**src/rtl/alu_cmd_sequencer.sv**
```systemverilog
// Command FIFO feeding a four-state sequencer that drives an external 5-bit ALU.
// It captures each ALU result and returns it through a valid/ready handshake.
//
// state | meaning
// ------+-----------------------------------------------------------
// IDLE  | FIFO empty, waiting for a command
// ISSUE | pop the FIFO head and register the ALU operands and select
// EXEC  | ALU inputs stable; alu_out is captured on exit
// RESP  | res_valid high, holding the result until res_ready
module alu_cmd_sequencer #(
  parameter int FIFO_DEPTH = 4
) (
  input  logic       clk,
  input  logic       rst_n,
  input  logic       cmd_valid,
  output logic       cmd_ready,
  input  logic [1:0] cmd_op,
  input  logic [4:0] cmd_a,
  input  logic [4:0] cmd_b,
  input  logic       cmd_acc,
  output logic [4:0] alu_a,
  output logic [4:0] alu_b,
  output logic [1:0] alu_sel,
  input  logic [4:0] alu_out,
  output logic       res_valid,
  input  logic       res_ready,
  output logic [4:0] res_data,
  output logic [1:0] res_op,
  output logic [7:0] op_count
);

  localparam int PW = (FIFO_DEPTH > 1) ? $clog2(FIFO_DEPTH) : 1;
  localparam int CW = PW + 1;
  localparam logic [CW-1:0] FULL_CNT = CW'(FIFO_DEPTH);

  typedef struct packed {
    logic [1:0] op;
    logic [4:0] a;
    logic [4:0] b;
    logic       acc;
  } cmd_t;

  typedef enum logic [1:0] {
    ST_IDLE  = 2'd0,
    ST_ISSUE = 2'd1,
    ST_EXEC  = 2'd2,
    ST_RESP  = 2'd3
  } state_t;

  state_t          state;
  cmd_t            mem [FIFO_DEPTH];
  cmd_t            head;
  logic [PW-1:0]   wr_ptr;
  logic [PW-1:0]   rd_ptr;
  logic [CW-1:0]   count;
  logic            empty;
  logic            push;
  logic            pop;
  logic [4:0]      acc_q;

  assign empty     = (count == '0);
  assign cmd_ready = (count != FULL_CNT);
  assign push      = cmd_valid && cmd_ready;
  assign pop       = (state == ST_ISSUE) && !empty;
  assign head      = mem[rd_ptr];

  // Storage is left unreset; count and pointers alone define what is valid.
  always_ff @(posedge clk) begin
    if (push) begin
      mem[wr_ptr] <= '{op: cmd_op, a: cmd_a, b: cmd_b, acc: cmd_acc};
    end
  end

  always_ff @(posedge clk or negedge rst_n) begin
    if (!rst_n) begin
      wr_ptr <= '0;
      rd_ptr <= '0;
      count  <= '0;
    end else begin
      if (push) wr_ptr <= wr_ptr + 1'b1;
      if (pop)  rd_ptr <= rd_ptr + 1'b1;
      case ({push, pop})
        2'b10:   count <= count + 1'b1;
        2'b01:   count <= count - 1'b1;
        default: count <= count;
      endcase
    end
  end

  always_ff @(posedge clk or negedge rst_n) begin
    if (!rst_n) begin
      state     <= ST_IDLE;
      alu_a     <= '0;
      alu_b     <= '0;
      alu_sel   <= '0;
      res_valid <= 1'b0;
      res_data  <= '0;
      res_op    <= '0;
      acc_q     <= '0;
      op_count  <= '0;
    end else begin
      case (state)
        ST_IDLE: begin
          if (!empty) state <= ST_ISSUE;
        end
        ST_ISSUE: begin
          // acc_q was written when the previous EXEC ended, so no bubble is needed
          alu_a   <= head.acc ? acc_q : head.a;
          alu_b   <= head.b;
          alu_sel <= head.op;
          state   <= ST_EXEC;
        end
        ST_EXEC: begin
          res_data  <= alu_out;
          acc_q     <= alu_out;
          res_op    <= alu_sel;
          res_valid <= 1'b1;
          state     <= ST_RESP;
        end
        ST_RESP: begin
          if (res_ready) begin
            res_valid <= 1'b0;
            op_count  <= op_count + 8'd1;
            state     <= empty ? ST_IDLE : ST_ISSUE;
          end
        end
        default: state <= ST_IDLE;
      endcase
    end
  end

endmodule

```
**config.mk**
```make
export PLATFORM = ihp-sg13g2
export DESIGN_NAME = alu_cmd_sequencer
export DESIGN_NICKNAME = d
export VERILOG_FILES = /design/src/rtl/alu_cmd_sequencer.sv
export SDC_FILE = /design/constraint.sdc
export NUM_CORES = 1
export LEC_CHECK = 0
export BUFFER_PORTS_ARGS = -buffer_cell sg13g2_buf_2
export CORE_ASPECT_RATIO = 0.5
export CORE_MARGIN = 24
export CORE_UTILIZATION = 57
export DETAILED_ROUTE_END_ITERATION = 12
export PLACE_DENSITY = 0.87
export SLEW_MARGIN = 20
export SYNTH_ARGS = -nofsm -noshare
export SYNTH_HDL_FRONTEND = slang
export SYNTH_SLANG_ARGS = --single-unit
```
**constraint.sdc**
```tcl
create_clock -name clk -period 1.6 [get_ports clk]
set_clock_uncertainty 0.15 [all_clocks]
set_input_delay 0.16 -clock clk [delete_from_list [all_inputs] [get_ports clk]]
set_output_delay 0.16 -clock clk [all_outputs]
set_load 0.03 [all_outputs]
```
==> results of run 1 <==
## layer usage
layer	wire (um)	vias to the layer above	track usage [%]	part of all wire [%]
Metal2	7370	1201	18.8	56
Metal4	232	3	0	1.8
Metal1	-	1287	-	-
Metal3	5410	45	10.4	42
Metal5	30	-	0	0.23
## final timing paths
path | startpoint | to | slack, ps | cells after the start
min | op_count[7] | op_count[7] | 140 | 1
max in group asynchronous | rst_n | res_data[2] | 480 | 4
max | cmd_valid | mem[0][11] | 120 | 7
max reg2reg | count[0] | mem[1][11] | 220 | 5
min reg2reg | op_count[7] | op_count[7] | 140 | 1
min in group asynchronous | rst_n | alu_b[2] | 350 | 2
## worst reg2reg max path: stages (launching register included)
cell	delay (ps)
dfrbpq_1	260
nor2_1	100
a21oi_2	130
nor2b_2	280
buf_8	160
mux2_2	190
## cell type report
class                      count  share of cell area [%]
sequential                    89                    48.2
inverter                       3                   0.180
timing repair buffer          90                    10.7
tie                           52                    4.17
clock inverter                 7                   0.421
clock buffer                  17                    8.28
multi-input combinational    160                    28.1
## cells in the mapped netlist (all sizes together)
cell type	instances	share of area, %
tiehi	1	0.10
buf	15	3.2
nand2	18	1.9
or3	1	0.20
mux4	13	6.9
a21oi	8	1.1
a21o	1	0.18
nor2	4	0.41
dfrbpq	89	61
nand3	6	0.76
and3	2	0.35
inv	3	0.23
and4	1	0.20
xnor2	9	1.8
nand4	1	0.15
mux2	69	18
o21ai	10	1.3
nor2b	8	1.1
nand2b	1	0.13
and2	1	0.13
or2	1	0.13
nor3	2	0.35
xor2	4	0.81
## kinds of logic (layout without fill, tap and decap cells)
kind of cell | count (synthesis) | after routing
buf+inv | 18 | 117
mux | 82 | 82
simple gates | 46 | 46
flops | 89 | 89
compound gates | 19 | 19
other cells | 1 | 52
xor+xnor | 13 | 13
## power by group through the flow
| stage | clock [mW] | sequential [mW] | combinational, mW |
|---|---|---|---|
| global placement | 0 | 5.01 | 2.55 |
| floorplan | 0 | 5.14 | 1.88 |
| detailed placement | 0 | 5.06 | 2.64 |
| CTS | 2.21 | 5.05 | 2.69 |
| global route | 2.32 | 5.16 | 2.91 |
| finish | 2.20 | 5.06 | 2.70 |
## stage by stage
step,utilization (%),worst slack (ps)
2_1_floorplan,-,352
3_3_place_gp,66.1,305
3_5_place_dp,66.1,223
4_1_cts,75.6,134
5_1_grt,75.6,25.7
6_report,75.6,117
## registers in the layout (all words and copies together) (netlist names)
signal and flops:
alu_a 5, alu_b 5, alu_sel 2, count 3
mem 52, op_count 8, rd_ptr 2, res_data 5
res_op 2, res_valid 1, state 2, wr_ptr 2
## repair_timing
| item | 4_1_cts | 5_1_grt |
|---|---|---|
| endpoints found under the setup margin | 0 | 0 |
| setup buffers | 0 | 0 |
| hold buffers | 21 | 0 |
| endpoints found under the hold margin | 64 | 0 |
==> out/results.ini, run 1 <==
[pwr]
pwr-share-seq_pct = 50.8
p_comb_share_pct = 27.1
p_leak_nw = 272
p_switching_mw = 2.42
p_int_mw = 7.55
pwr_density_cell_mw_per_mm2 = 1100
total_power_mw = 9.97
p_clk_share_pct = 22.1
ir_drop_v = 0.00641
p_sw_share_pct = 24.3

[drt]
ant_nets = 0
dr_total_vias = 2536
drcViolationCount = 0
wirelength_um = 13000
detailedRoute.firstPassIterationCount = 4
post_drt_wl_per_cell_um = 31.2
viasPerCell = 6.07
drtIter0Drc = 194

[final_layout]
final_common_cell = dfrbpq_1
instances_no_fill = 418
num_antenna_cells = 0
regArea_mm2 = 0.00436
stdcell_area_mm2 = 0.00905
multi_input_area_mm2 = 0.00254
mostFrequentLayoutCells = dfrbpq_1, mux2_1, buf_2
nets = 435
nFillCells = 421
drive_above_1_share_pct = 20.1
syn_to_final_growth_pct = 26.4

[synth]
syn-instance-count = 268
yosysWarnings = 1
synth_comb_area_leader = multiplexers
synth_xor_area_share_pct = 2.64
synth_compound_area_share_pct = 2.54
synthMuxAreaShare_pct = 24.5
synth_area_mm2 = 0.00716
synth_area_per_cell_um2 = 26.7
ys_types = 31
ys_seq_elements = 89
yosysSeqAreaShare_pct = 60.9
synth-simple-area-share_pct = 5.81

[floorplan]
tap_cells = 0
rows = 20
fp.dieH_um = 127
core_area_mm2 = 0.0120
die_width_um = 206
dieArea_mm2 = 0.0263
start_util_pct = 59.8
io_pins = 51

[grt]
grt_pass1_wl_um = 20100
grt_overflow_total = 0
antenna_found_initial = 0
grt_util_all_layers_pct = 7.04
grt_max_degree = 17
grt_pass1_vias = 2767

[timing]
setup_viol = 0
tightest_slew_ps = 460
drv_fanout = 1
maxSlewHeadroom_pct = 81.6
min_period_over_period_pct = 92.7
hold_viol = 0
rsz0062_at_grt = false
period_needed_ps = 1480
slew_viol_final = 0
setup_tns_ps = 0
holdWs_ps = 136
fmax_mhz = 675

[setup_path]
crit_path_top_delay_cell = dlygate4sd3_1
crit_chain = dlygate4sd3_1, buf_2, buf_1, o21ai_1, nor3_2, buf_1, mux2_1
crit_arrival_ps = 1510
cp.required_ps = 1620
crit_type = in2reg
crit_buf_inv = 4
end_kind = flop
cp-start-kind = input port
slowest_delay_ps = 350
crit_path_max_fanout = 8
cp_top_family = buffers and inverters
critPathMostFrequentCell = buf_1

[placed_design]
dp.cells = 373
place_area_mm2 = 0.00792
io_buffers = 50
dp.final_hpwl_um = 9060
place.gp.congestion = 0.522

[clock_tree]
cts_tree = built
cts_root_buf = buf_8
htree_levels = 4
numClockSinks = 89
cts_max_path_buffers = 2
clkTransAtPathRegs_ps = 30
cts_buffers = 17
cts_resized = 0
clkLatencyLatePin_ps = 300

[status]
outcome = complete, but fails checks
violations = fanout limit

[run]
cap_violations = 0

[hold_path]
hold_class = reg2reg

No activity file was read; power rests on OpenSTA's default activity.
==> inputs of run 2 (changes only) <==
==> constraint.sdc (replaced) <==
create_clock -name clk -period 1.4 [get_ports clk]
set_clock_uncertainty 0.15 [all_clocks]
set_input_delay 0.14 -clock clk [delete_from_list [all_inputs] [get_ports clk]]
set_output_delay 0.14 -clock clk [all_outputs]
set_load 0.03 [all_outputs]
==> run 2 against run 1 <==
  * The flow still finishes with violations (fanout limit)
  * Combinational power up 22%
  * Clock power grew 15%
  * Flip-flop and latch count stayed put
  * Worst setup slack worse by 44 ps
  * Sequential share of layout area fell by 0.61 points
  * Wire length increased by 8.5%
  * Via count increased by 6.0%
  * Non-clock buffer count grew 12
  * Critical path type is now reg2reg
  * Sequential power is 14% higher
  * Global-route usage rose by 0.28 points
==> out/results.ini, run 2 (synthesis results as in run 1) <==
[floorplan]
die_width_um = 206  ; unchanged
tap_cells = 0  ; unchanged
rows = 20  ; unchanged
fp.dieH_um = 127  ; unchanged
io_pins = 51  ; unchanged
core_area_mm2 = 0.0120  ; unchanged
start_util_pct = 59.8  ; unchanged
dieArea_mm2 = 0.0263  ; unchanged

[clock_tree]
cts_tree = built
numClockSinks = 89  ; unchanged
cts_max_path_buffers = 2  ; unchanged
clkLatencyLatePin_ps = 300  ; about the same
htree_levels = 4  ; unchanged
clkTransAtPathRegs_ps = 30  ; about the same
cts_buffers = 17  ; unchanged
cts_root_buf = buf_8

[final_layout]
reg_top3 = mem (52), op_count (8)
nFillCells = 391  ; -7.1%
syn_to_final_growth_pct = 28.1
mostFrequentLayoutCells = dfrbpq_1, mux2_1, buf_2
largest_reg_flops = 52  ; unchanged
num_antenna_cells = 0  ; unchanged
final_common_cell = dfrbpq_1
regMostFlops = mem
drive_above_1_share_pct = 20.7  ; +0.60 points
final_util_pct = 76.5  ; +0.97 points
nets = 447  ; +2.8%

[timing]
maxSlewHeadroom_pct = 83.7  ; +2.1 points
rsz0062_at_grt = false
hold_viol = 0  ; unchanged
setup_viol = 0  ; unchanged
holdWs_ps = 137  ; +1.23 ps
setup_tns_ps = 0  ; unchanged
tightest_slew_ps = 408  ; -51.8 ps
slew_viol_final = 0  ; unchanged
fmax_mhz = 754
min_period_over_period_pct = 94.7
drv_fanout = 1  ; unchanged
period_needed_ps = 1330

[setup_path]
reg2reg_from = state[0]
crit_path_max_fanout = 8  ; unchanged
end_kind = flop
crit_type = reg2reg
cp-start-kind = flop
crit_arrival_ps = 1350  ; -160 ps
reg2reg_to = alu_sel[0]
cp.required_ps = 1430  ; -190 ps
rr_worst_depth = 3  ; -2
r2r_slack_ps = 70  ; -150 ps

[placed_design]
io_buffers = 50  ; unchanged
dp.final_hpwl_um = 9190  ; +1.5%
place.gp.congestion = 0.520  ; -0.31%

[hold_path]
hold_class = reg2reg
min-delay-start = alu_a[0]
holdPathEnd = alu_a[0]
hold_depth = 2  ; +1

[drt]
wl_metal2_um = 7900  ; +7.2%
viasPerCell = 6.25  ; +3.0%
dr.max_layer_used = Metal4
detailedRoute.firstPassIterationCount = 4  ; unchanged
drcViolationCount = 0  ; unchanged
metal3RoutedLength_um = 5650  ; +4.4%
dr_total_vias = 2687  ; +6.0%
ant_nets = 0  ; unchanged
post_drt_wl_per_cell_um = 32.9  ; +5.5%
drtIter0Drc = 179  ; -7.7%
wirelength_um = 14200  ; +8.5%
wl_metal4_um = 607  ; +160%

[pwr]
p_leak_nw = 270  ; -0.74%
total_power_mw = 11.6  ; +16%
pwr_density_cell_mw_per_mm2 = 1260  ; +15%
ir_drop_v = 0.0169  ; +160%

[status]
violations = fanout limit
outcome = complete, but fails checks

[grt]
grt_pass1_wl_um = 21200  ; +5.2%
grt_pass1_vias = 2854  ; +3.1%
grt_util_all_layers_pct = 7.32  ; +0.28 points
grt_overflow_total = 0  ; unchanged
grt_max_degree = 17  ; unchanged
antenna_found_initial = 0  ; unchanged

[run]
cap_violations = 0  ; unchanged

-- run 2: cell types whose count changed in the layout (fill, tap and decap cells not counted), sizes merged --
cell / before / now
buf: 86 / 98
-- run 2: layout make-up --
cell class	count	area, um^2	share of cell area, %
Inverter	3	16.3	0.178
Sequential cell	89	4360	47.6
Timing Repair Buffer	102	1080	11.8
Clock inverter	7	38.1	0.416
Multi-Input combinational cell	160	2540	27.7
Tie cell	52	377	4.12
Clock buffer	17	749	8.18
-- run 2: power by group --
group          internal [mW]  switching (mW)
logic                   1.79            1.52
registers               5.17           0.576
clock network           1.72           0.802
-- run 2: metal layers --
layer   vias up  GRT usage (%)
Metal5        -              0
Metal4        0          0.104
Metal3       91           10.3
Metal2     1291           20.1
Metal1     1305              -
-- run 2: how the worst max path moves through the flow --
| stage | startpoint | to | slack [ps] | depth (start not counted) |
|---|---|---|---|---|
| global placement | cmd_valid | mem[0][2] | 170 | 6 |
| CTS | cmd_valid | mem[1][4] | 80 | 7 |
| global route | count[0] | mem[2][4] | 10 | 5 |
| floorplan | count[0] | mem[2][10] | 150 | 6 |
| finish | state[0] | alu_sel[0] | 70 | 3 |
| detailed placement | count[1] | mem[1][4] | 100 | 5 |
-- run 2: through the flow --
| stage | instance area, um^2 | cells | setup WS (ps) |
|---|---|---|---|
| after global routing | 9160 | 430 | 11.1 |
| after floorplan | 7530 | 319 | 152 |
| after CTS | 9130 | 426 | 77.0 |
| after detailed placement | 8000 | 381 | 103 |
| after global placement | 8000 | 381 | 171 |
| final | 9160 | 430 | 73.5 |
-- run 2: worst max-delay path, stage by stage (launching register included) --
cell and delay [ps]:
dfrbpq_1 220, nor2b_1 380, buf_2 250, mux2_1 200
-- run 2: timing repair --
item                                    4_1_cts  5_1_grt
setup buffers                                 0        4
hold buffers                                 21        0
hold endpoints to repair                     65        0
endpoints found under the setup margin        0       14
resized for setup                             0        2
